===== config.mk =====
export PLATFORM = ihp-sg13g2
export DESIGN_NAME = writeback
export DESIGN_NICKNAME = d
export VERILOG_FILES = /design/src/rtl/writeback.sv
export SDC_FILE = /design/constraint.sdc
export NUM_CORES = 1
export LEC_CHECK = 0
export ABC_AREA = 1
export BUFFER_PORTS_ARGS = -buffer_cell sg13g2_buf_2
export CORE_MARGIN = 20
export CORE_UTILIZATION = 35
export DETAILED_ROUTE_END_ITERATION = 16
export PLACE_DENSITY = 0.6
export SLEW_MARGIN = 20
export SYNTH_ARGS = -nofsm -noshare
export SYNTH_HDL_FRONTEND = slang
export SYNTH_SLANG_ARGS = --single-unit

===== constraint.sdc =====
create_clock -name clock -period 2.5 [get_ports clock]
set_input_delay 0.125 -clock clock [delete_from_list [all_inputs] [get_ports clock]]
set_output_delay 0.125 -clock clock [all_outputs]
set_load 0.02 [all_outputs]

===== src/rtl/writeback.sv =====
// -----------------------------------------------------------------------------
// writeback
// Writeback stage and general-purpose register file. Selects the writeback
// data from the execute/memory results, writes it into R[dr] on a qualified
// rising edge, tracks {N,Z,P} condition codes of the last written value, and
// provides two asynchronous read ports.
//
// Ports
//   clock            in   1       sole clock, rising-edge state updates
//   reset            in   1       synchronous, active-high reset
//   enable_writeback in   1       qualifies a write in this cycle
//   W_Control        in   2       0=aluout, 1=memout, 2=pcout, 3=no write
//   aluout           in   DATA_W  execute-stage result
//   memout           in   DATA_W  memory-stage data
//   pcout            in   DATA_W  computed PC/address value
//   dr               in   3       destination register index
//   sr1, sr2         in   3       read-port register indices
//   d1, d2           out  DATA_W  R[sr1], R[sr2] (combinational read)
//   psr              out  3       condition codes {N,Z,P}
// -----------------------------------------------------------------------------
module writeback #(
    parameter int unsigned DATA_W   = 16,
    parameter int unsigned NUM_REGS = 8
) (
    input  logic              clock,
    input  logic              reset,
    input  logic              enable_writeback,
    input  logic [1:0]        W_Control,
    input  logic [DATA_W-1:0] aluout,
    input  logic [DATA_W-1:0] memout,
    input  logic [DATA_W-1:0] pcout,
    input  logic [2:0]        dr,
    input  logic [2:0]        sr1,
    input  logic [2:0]        sr2,
    output logic [DATA_W-1:0] d1,
    output logic [DATA_W-1:0] d2,
    output logic [2:0]        psr
);

    localparam logic [1:0] SEL_ALU = 2'd0;
    localparam logic [1:0] SEL_MEM = 2'd1;
    localparam logic [1:0] SEL_PC  = 2'd2;

    localparam logic [2:0] PSR_N = 3'b100;
    localparam logic [2:0] PSR_Z = 3'b010;
    localparam logic [2:0] PSR_P = 3'b001;

    logic [DATA_W-1:0] r_regs [NUM_REGS];
    logic [2:0]        r_psr;

    logic [DATA_W-1:0] w_wb_data;
    logic              w_wr_en;
    logic [2:0]        w_psr_next;

    // Writeback data select; the reserved encoding writes nothing.
    always_comb begin
        w_wb_data = '0;
        case (W_Control)
            SEL_ALU: w_wb_data = aluout;
            SEL_MEM: w_wb_data = memout;
            SEL_PC:  w_wb_data = pcout;
            default: w_wb_data = '0;
        endcase
    end

    assign w_wr_en = enable_writeback && (W_Control != 2'd3);

    // Condition codes from the sign bit / zero test of the written value.
    always_comb begin
        w_psr_next = PSR_P;
        if (w_wb_data[DATA_W-1])
            w_psr_next = PSR_N;
        else if (w_wb_data == '0)
            w_psr_next = PSR_Z;
    end

    // Register file and psr; reset wins over a simultaneous write.
    always_ff @(posedge clock) begin
        if (reset) begin
            for (int i = 0; i < int'(NUM_REGS); i++)
                r_regs[i] <= '0;
            r_psr <= PSR_Z;
        end else if (w_wr_en) begin
            r_regs[dr] <= w_wb_data;
            r_psr      <= w_psr_next;
        end
    end

    // Asynchronous reads with no write bypass: new data appears after the edge.
    assign d1  = r_regs[sr1];
    assign d2  = r_regs[sr2];
    assign psr = r_psr;

endmodule


==> results of run 1 <==
## layout make-up
type	count	area [sq um]
Fill cell	2477	22100
Sequential cell	131	6420
Multi-Input combinational cell	718	6130
Timing Repair Buffer	213	1730
Clock buffer	49	1500
Tie cell	131	951
Inverter	146	884
Clock inverter	3	16.3
## worst max-delay path, stage by stage
cell	delay [ns]
buf_2	0.10
buf_1	0.22
buf_1	0.21
buf_1	0.19
buf_1	0.20
a21oi_1	0.11
o21ai_1	0.06
a22oi_1	0.10
buf_2	0.12
## cell families (layout without fill, tap and decap cells)
| logic type | count (synthesis) | in the layout | synth area share (%) |
|---|---|---|---|
| other | 1 | 131 | 0.0506 |
| and+or+nand+nor | 329 | 329 | 17.4 |
| buffers and inverters | 232 | 411 | 12.4 |
| AOI/OAI and AO/OA | 389 | 389 | 25.4 |
| DFF | 131 | 131 | 44.8 |
## power groups by stage
stage          clock [W]  combinational [W]  sequential (W)
5_1_grt          0.00282           0.000567         0.00289
6_report         0.00268           0.000509         0.00289
3_3_place_gp           0           0.000500         0.00291
4_1_cts          0.00271           0.000508         0.00289
2_1_floorplan          0           0.000320         0.00291
3_5_place_dp           0           0.000505         0.00291
## flip-flops by register name, indices dropped and copies added, names as in the netlist
register / flops
r_regs: 128
psr: 3
## cell usage after synthesis
library cell / instances
buf_2: 16
a21oi_1: 162
inv_1: 134
nor2b_2: 1
nand2_2: 9
inv_8: 1
o21ai_1: 163
tiehi: 1
inv_16: 1
inv_2: 2
nor2_2: 3
nand2_1: 274
buf_1: 53
dfrbpq_1: 131
nor2_1: 13
nand3_1: 29
inv_4: 8
buf_16: 1
buf_8: 9
buf_4: 7
a22oi_1: 64
## metrics by stage
stage	total power (W)	utilization, %	setup WS (ns)	hold WS [ns]	cell area, sq um
2_1_floorplan	0.00323	-	1.45	0.178	15300
3_3_place_gp	0.00341	40.5	1.03	0.277	16100
3_5_place_dp	0.00342	40.5	0.973	0.286	16100
4_1_cts	0.00610	44.4	0.943	0.0344	17600
5_1_grt	0.00628	44.4	0.812	0.0398	17600
6_report	0.00608	44.4	0.927	0.0495	17600
## worst paths after layout
path | from | endpoint | slack (ns)
hold / removal | enable_writeback | psr[1] | 0.05
setup reg to reg | r_regs[1][8] | r_regs[1][8] | 1.98
hold reg to reg | psr[0] | psr[0] | 0.31
setup / recovery | sr1[2] | d1[9] | 0.93
## repair_timing
action                    CTS  global route
hold endpoints to repair    3             0
hold buffers                1             0
setup buffers               0             0
## routing by layer
metal | vias up | global-route usage, %
Metal3 | 204 | 14.4
Metal1 | 4144 | -
Metal5 | - | 0
Metal4 | 0 | 0
Metal2 | 3599 | 19.2
==> results.cfg, run 1 <==
[cts]
cts_root_buffer = buf_8
cts.htree.levels = 5
clk_latency_ns = 0.37
cts_sinks = 131
path_clk_slew_ns = 0.02
cts_tree = built
post_cts_resized = 0
clockBufferDepth = 3
numCtsBuffers = 49

[synth]
yosys.area.top_type = dfrbpq_1
yosysSeqAreaShare_pct = 44.8
post_synth_inst_count = 1082
synth_cell_types = 21
synth_top_area_share_pct = 44.8
ys.warnings.count = 1
synth_area_leaders = dfrbpq_1 45%, nand2_1 14%, o21ai_1 10%
synth-seq-cells = 131
syn_area_sq_mm = 0.0143
avgSynthCellArea_sq_um = 13.2

[pwr]
clockPowerShare_pct = 44.1
pwr-share-comb_pct = 8.4
power_leakage_nw = 1460
p_per_area_mw_per_mm2 = 345
peakVddDrop_mv = 6.86
p_int_w = 0.00493
seq_power_share_pct = 47.5
switching_share_pct = 18.9
p_sw_w = 0.00115

[setup_path]
worstPathRequired_ns = 2.38
worstSetupStartpointType = primary input
worstPathMaxFanout = 8
r2r_cells = 2
cp.arrival_ns = 1.45
crit_type = in2out
cp-end-kind = primary output

[drt]
drt_wl_total_mm = 36.4
drt_iter0_markers = 489
top_layer = Metal4
wl_per_cell_microns = 26.1
drtAntennaViolNets = 0
wl_metal2_mm = 17.8
wl_metal3_mm = 17.4
drc_errors = 0
drtPass1Iterations = 5
wl_metal4_mm = 1.13
vias = 7947
vias_per_cell = 5.71

[grt]
grt_pass1_vias = 8068
grt_overflow = 0
antenna_found_initial = 0
grt.total_usage_pct = 8.28
grt_start_max_net_pins = 17
grt_pass1_wl_mm = 55.6

[floorplanning]
start_util_pct = 36.1
core.rowCount = 52
tap_cells = 0
die_w_microns = 242
core-area_sq_mm = 0.0397
die-area_sq_mm = 0.0587
die_h_microns = 242
ios = 97

[timing]
setup_viol = 0
drv_fanout = 1
skew_ns = 0
fmax_mhz = 636
hold_viol = 0
period_needed_ns = 1.57
relSlewSlack_pct = 88.4
grt_setup_unrepaired = false
fin_tns_setup_ns = 0
tightest_slew_ns = 0.290
fin_crit_sh_pct = 62.9
slew_violations = 0

[final_layout]
drive_above_1_share_pct = 12.2
final_cell_mix = 274 x nand2_1, 163 x o21ai_1, 162 x a21oi_1
layout.cells.non_filler = 1391
area_delta_synth_final_pct = 23.1
mostFrequentLayoutCell = nand2_1
insertedDiodeCount = 0
nets = 1452

[status]
status = complete, but fails checks
failed_checks = max-fanout violations

[placement]
dp_hpwl_mm = 28.6
globalplace.congestion = 0.571
portBuffers = 96
dpl.cell_count = 1338

[worst_hold_path]
min_path_type = in2reg
holdPathStages = 3

[run]
drv_cap = 0
(Power assumes the default switching activity.)
==> inputs of run 2 (changes only) <==
Settings changed: PLACE_DENSITY 0.6 to 0.62.
Clock period 2.5 ns to 1.3 ns, I/O delays scaled along.
==> results.cfg, run 2 (synthesized netlist as in run 1, its figures left out) <==
[status]
status = complete, but fails checks
failed_checks = max-fanout violations

[timing]
holdWs_ns = 0.0590
fin_tns_setup_ns = 0
drv_fanout = 1
period_needed_ns = 1.24
slew_violations = 0
final.setup.worst_slack_ns = 0.0645
tightest_slew_ns = 0.288
relSlewSlack_pct = 88.5
skew_ns = 0
hold_viol = 0
fmax_mhz = 809
fin_crit_sh_pct = 95.0
setup_viol = 0

[grt]
antenna_found_initial = 0
grt_pass1_vias = 7993
grt_pass1_wl_mm = 56.0
grt.total_usage_pct = 8.39
grt_start_max_net_pins = 17
grt_overflow = 0

[setup_path]
timing.critical_path.from = r_regs[1][5]
crit_type = reg2out
cp.arrival_ns = 1.17
rrSetupSlack_ns = 0.78
crit_chain = inv_1 -> a21oi_1 -> a21oi_1 -> a22oi_1 -> buf_2
r2r_cells = 2
path_buf_inv = 2
worstPathMaxFanout = 3
worstPathRequired_ns = 1.24
cpMostUsedCell = a21oi_1
cp_top_family = compound AO/OA/AOI/OAI gates
cp-end-kind = primary output
crit_slowest_cell = a22oi_1
critPathMaxStageDelay_ns = 0.24
worstSetupStartpointType = flop
rr_startpoint = r_regs[0][3]
timing.rr.end = r_regs[0][3]

[run]
drv_cap = 0

[worst_hold_path]
min_from = dr[1]
holdPathStages = 5
min_path_type = in2reg
min_to = r_regs[2][2]

[floorplanning]
tap_cells = 0
core.rowCount = 52
die-area_sq_mm = 0.0587
core-area_sq_mm = 0.0397
die_w_microns = 242
ios = 97
start_util_pct = 36.1
die_h_microns = 242

[drt]
wl_metal3_mm = 16.8
vias_per_cell = 5.71
drt_iter0_markers = 518
drt_wl_total_mm = 37.0
wl_metal4_mm = 1.69
drtAntennaViolNets = 0
drtPass1Iterations = 4
wl_metal2_mm = 18.4
vias = 8043
wl_per_cell_microns = 26.3
drc_errors = 0

[final_layout]
mostFrequentLayoutCell = nand2_1
largest_reg_flops = 128
area_delta_synth_final_pct = 25.9
drive_above_1_share_pct = 15.9
regMostFlops = r_regs
layout.cells.non_filler = 1409
num-fill-cells = 2503
final_cell_mix = 274 x nand2_1, 163 x o21ai_1, 160 x a21oi_1
insertedDiodeCount = 0
nets = 1470

[cts]
numCtsBuffers = 49
clockBufferDepth = 3
path_clk_slew_ns = 0.02
cts_root_buffer = buf_8
clk_latency_ns = 0.37
cts_sinks = 131
cts_tree = built
cts.htree.levels = 5

[placement]
portBuffers = 96
dpl.cell_count = 1355
place_worst_setup_slack_ns = 0.0738
dp_hpwl_mm = 29.0
globalplace.congestion = 0.564

[pwr]
clockPowerShare_pct = 43.9
switching_share_pct = 18.9
total_power_w = 0.0117
peakVddDrop_mv = 12.9
pwr-share-comb_pct = 8.8
p_sw_w = 0.00222
p_per_area_mw_per_mm2 = 651
power_leakage_nw = 1440
seq_power_share_pct = 47.3
p_int_w = 0.00953
[run 2: changes by cell type in the layout (fill, tap and decap cells not counted), sizes merged]
cell         previous run  this run
buf                   261       278
dlygate4sd3             1         2
[run 2: layout make-up]
cell class	instances	area, sq um	share of cell area, %
repair buffers	231	2120	11.8
tie cells	131	951	5.27
flip-flops and latches	131	6420	35.6
multi-input cells	718	6150	34.1
inverters	146	887	4.92
clock inverters	3	16.3	0.0905
clock buffers	49	1500	8.34
[run 2: per-layer routing]
layer   share of wire [%]  track usage [%]
Metal2                 50             20.3
Metal3                 46             13.7
Metal4                4.6            0.260
Metal5              0.065                0
[run 2: metrics by stage]
stage | instance area (sq um) | util (%)
floorplan | 15300 | -
global placement | 16500 | 41.5
detailed placement | 16500 | 41.5
CTS | 18000 | 45.4
global route | 18000 | 45.4
finish | 18000 | 45.4
[run 2: worst max path at each step]
| stage | endpoint | slack, ns | cells past startpoint |
|---|---|---|---|
| floorplan | r_regs[2][10] | 0.31 | 10 |
| global placement | r_regs[4][14] | 0.09 | 9 |
| detailed placement | r_regs[4][14] | 0.07 | 9 |
| CTS | d2[5] | 0.04 | 5 |
| global route | d2[5] | -0.003 | 5 |
| finish | d2[5] | 0.06 | 5 |
[run 2: tightest hold or removal path, stage by stage]
cell     delay, ns
buf_2         0.09
nand3_1       0.11
inv_4         0.05
nand2_1       0.03
o21ai_1       0.04
[run 2: power groups by stage]
stage               combinational, W  clock, W  sequential, W
floorplan                   0.000616         0        0.00560
global placement             0.00102         0        0.00560
detailed placement           0.00103         0        0.00560
CTS                          0.00103   0.00519        0.00556
global route                 0.00115   0.00540        0.00556
finish                       0.00103   0.00516        0.00556
[run 2: what timing repair did]
| action | CTS | global route |
|---|---|---|
| setup endpoints to repair | 0 | 1 |
| setup buffers | 0 | 0 |
| resized for setup | 0 | 4 |
| hold buffers | 2 | 0 |
| endpoints found under the hold margin | 3 | 0 |
==> inputs of run 3 (changes only) <==
Settings changed: ABC_AREA 1 to 0, PLACE_DENSITY 0.62 to 0.61.
==> results.cfg, run 3 <==
[setup_path]
rr_startpoint = psr[2]
crit_slowest_cell = dlygate4sd3_1
cpMostUsedCell = nand2_1
cp-end-kind = flop
worstSetupStartpointType = primary input
worstPathMaxFanout = 8
cp_top_family = buffers and inverters
r2r_cells = 3
cp.arrival_ns = 1.38
critPathMaxStageDelay_ns = 0.35
crit_chain = dlygate4sd3_1 -> buf_2 -> nand2_1 -> buf_1 -> nor4_2 -> buf_8 -> buf_4 -> nand2_1 -> o21ai_1
rrSetupSlack_ns = 0.47
worstPathRequired_ns = 1.53
crit_type = in2reg
timing.rr.end = psr[2]
path_buf_inv = 5

[placement]
portBuffers = 96
place_worst_setup_slack_ns = 0.0558
dpl.cell_count = 972
dp_hpwl_mm = 23.2
globalplace.congestion = 0.552

[synth]
synth_area_leaders = dfrbpq_1 43%, mux4_1 16%, mux2_1 16%
synth_common_cells = 131 x dfrbpq_1, 128 x mux2_1, 80 x nor2b_1
post_synth_inst_count = 704
synth.most_common_cell = dfrbpq_1
synth_flop_cell = dfrbpq_1
synth-seq-cells = 131
yosysSeqAreaShare_pct = 42.9
synth_cell_types = 26
synth_top_area_share_pct = 42.9
yosys.area.top_type = dfrbpq_1
syn_area_sq_mm = 0.0150
ys.warnings.count = 1
avgSynthCellArea_sq_um = 21.3

[timing]
fmax_mhz = 870
skew_ns = 0
relSlewSlack_pct = 89.7
fin_tns_setup_ns = 0
setup_viol = 0
final.setup.worst_slack_ns = 0.151
holdWs_ns = 0.0607
drv_fanout = 1
hold_viol = 0
tightest_slew_ns = 0.258
fin_crit_sh_pct = 88.4
grt_setup_unrepaired = false
slew_violations = 0
period_needed_ns = 1.15

[final_layout]
area_delta_synth_final_pct = 23.8
register_area_sq_mm = 0.00642
insertedDiodeCount = 0
largest_reg_flops = 128
nets = 1087
regMostFlops = r_regs
layout.cells.non_filler = 1026
final_cell_mix = 131 x dfrbpq_1, 131 x tiehi, 128 x mux2_1
drive_above_1_share_pct = 19.5
post-route-util_pct = 44.0
num-fill-cells = 2462
multiInputGateArea_sq_mm = 0.00750

[pwr]
pwr-share-comb_pct = 8.1
switching_share_pct = 16.6
p_sw_w = 0.00194
power_leakage_nw = 1600
peakVddDrop_mv = 10.2
seq_power_share_pct = 47.8
p_per_area_mw_per_mm2 = 630
p_int_w = 0.00973
clockPowerShare_pct = 44.1

[cts]
clk_latency_ns = 0.37
numCtsBuffers = 49
path_clk_slew_ns = 0.02
clockBufferDepth = 3
cts.htree.levels = 5
cts_sinks = 131
cts_setup_buffers = 0
cts_tree = built
cts_root_buffer = buf_8

[worst_hold_path]
holdPathStages = 3
min_from = dr[2]
min_path_type = in2reg
min_to = r_regs[4][15]

[floorplanning]
die_w_microns = 247
start_util_pct = 35.5
ios = 97
tap_cells = 0
die_h_microns = 247
core.rowCount = 54
die-area_sq_mm = 0.0609
core-area_sq_mm = 0.0421

[grt]
grt_pass1_vias = 6496
grt_overflow = 0
antenna_found_initial = 0
grt_pass1_wl_mm = 45.7
grt.total_usage_pct = 6.61
grt_start_max_net_pins = 17

[drt]
drtPass1Iterations = 4
drt_iter0_markers = 182
drt_wl_total_mm = 30.3
drc_errors = 0
vias_per_cell = 5.71
vias = 5858
drtAntennaViolNets = 0
wl_metal4_microns = 376
wl_metal2_mm = 15.3
wl_metal3_mm = 14.6
wl_per_cell_microns = 29.5

[status]
status = complete, but fails checks
failed_checks = max-fanout violations

[run]
drv_cap = 0
-- run 3: layer usage --
| layer | vias to the layer above | part of all wire (%) | GRT usage, % |
|---|---|---|---|
| Metal5 | - | 0 | 0 |
| Metal4 | 0 | 1.2 | 0 |
| Metal3 | 46 | 48 | 11.6 |
| Metal2 | 2630 | 51 | 15.2 |
| Metal1 | 3182 | - | - |
-- run 3: cell type report --
type                    count  share of cell area [%]
repair buffers            218                    11.6
flip-flops and latches    131                    34.6
clock buffers              49                    8.11
multi-input cells         493                    40.4
tie cells                 131                    5.13
clock inverters             3                  0.0881
inverters                   1                  0.0294
-- run 3: worst max path at each step --
stage,startpoint,end,slack [ns],depth (start not counted)
floorplan,W_Control[1],psr[0],0.24,8
global placement,W_Control[1],psr[0],0.07,7
detailed placement,W_Control[1],psr[0],0.06,7
global route,enable_writeback,r_regs[5][3],0.10,9
finish,enable_writeback,r_regs[7][10],0.15,9
CTS,r_regs[1][11],d2[11],0.17,3
-- run 3: cells by family (layout without fill, tap and decap cells) --
group                  count (synthesis)  in the layout  synth area share [%]
AND/OR/NAND/NOR                      232            232                  14.1
multiplexers                         192            192                  31.8
flip-flops                           131            131                  42.9
buffers and inverters                 79            271                  7.04
AO/OA/AOI/OAI                         69             69                  4.20
other                                  1            131                0.0485
-- run 3: worst min-delay path: stages --
cell	delay [ns]
buf_2	0.09
nand3b_1	0.09
mux2_1	0.12
-- run 3: what timing repair did --
item,4_1_cts,5_1_grt
hold endpoints to repair,2,0
resized for setup,0,0
hold buffers,2,0
-- run 3: power groups by stage --
stage          sequential [W]  combinational, W  clock (W)
4_1_cts               0.00558          0.000949    0.00520
3_3_place_gp          0.00562          0.000942          0
3_5_place_dp          0.00562          0.000943          0
6_report              0.00558          0.000946    0.00515
5_1_grt               0.00559           0.00102    0.00541
2_1_floorplan         0.00562          0.000715          0
-- run 3: per-stage QoR --
step           power (W)  instance area [sq um]
2_1_floorplan    0.00633                  15900
3_3_place_gp     0.00656                  17000
3_5_place_dp     0.00657                  17000
4_1_cts           0.0117                  18500
5_1_grt           0.0120                  18500
6_report          0.0117                  18500
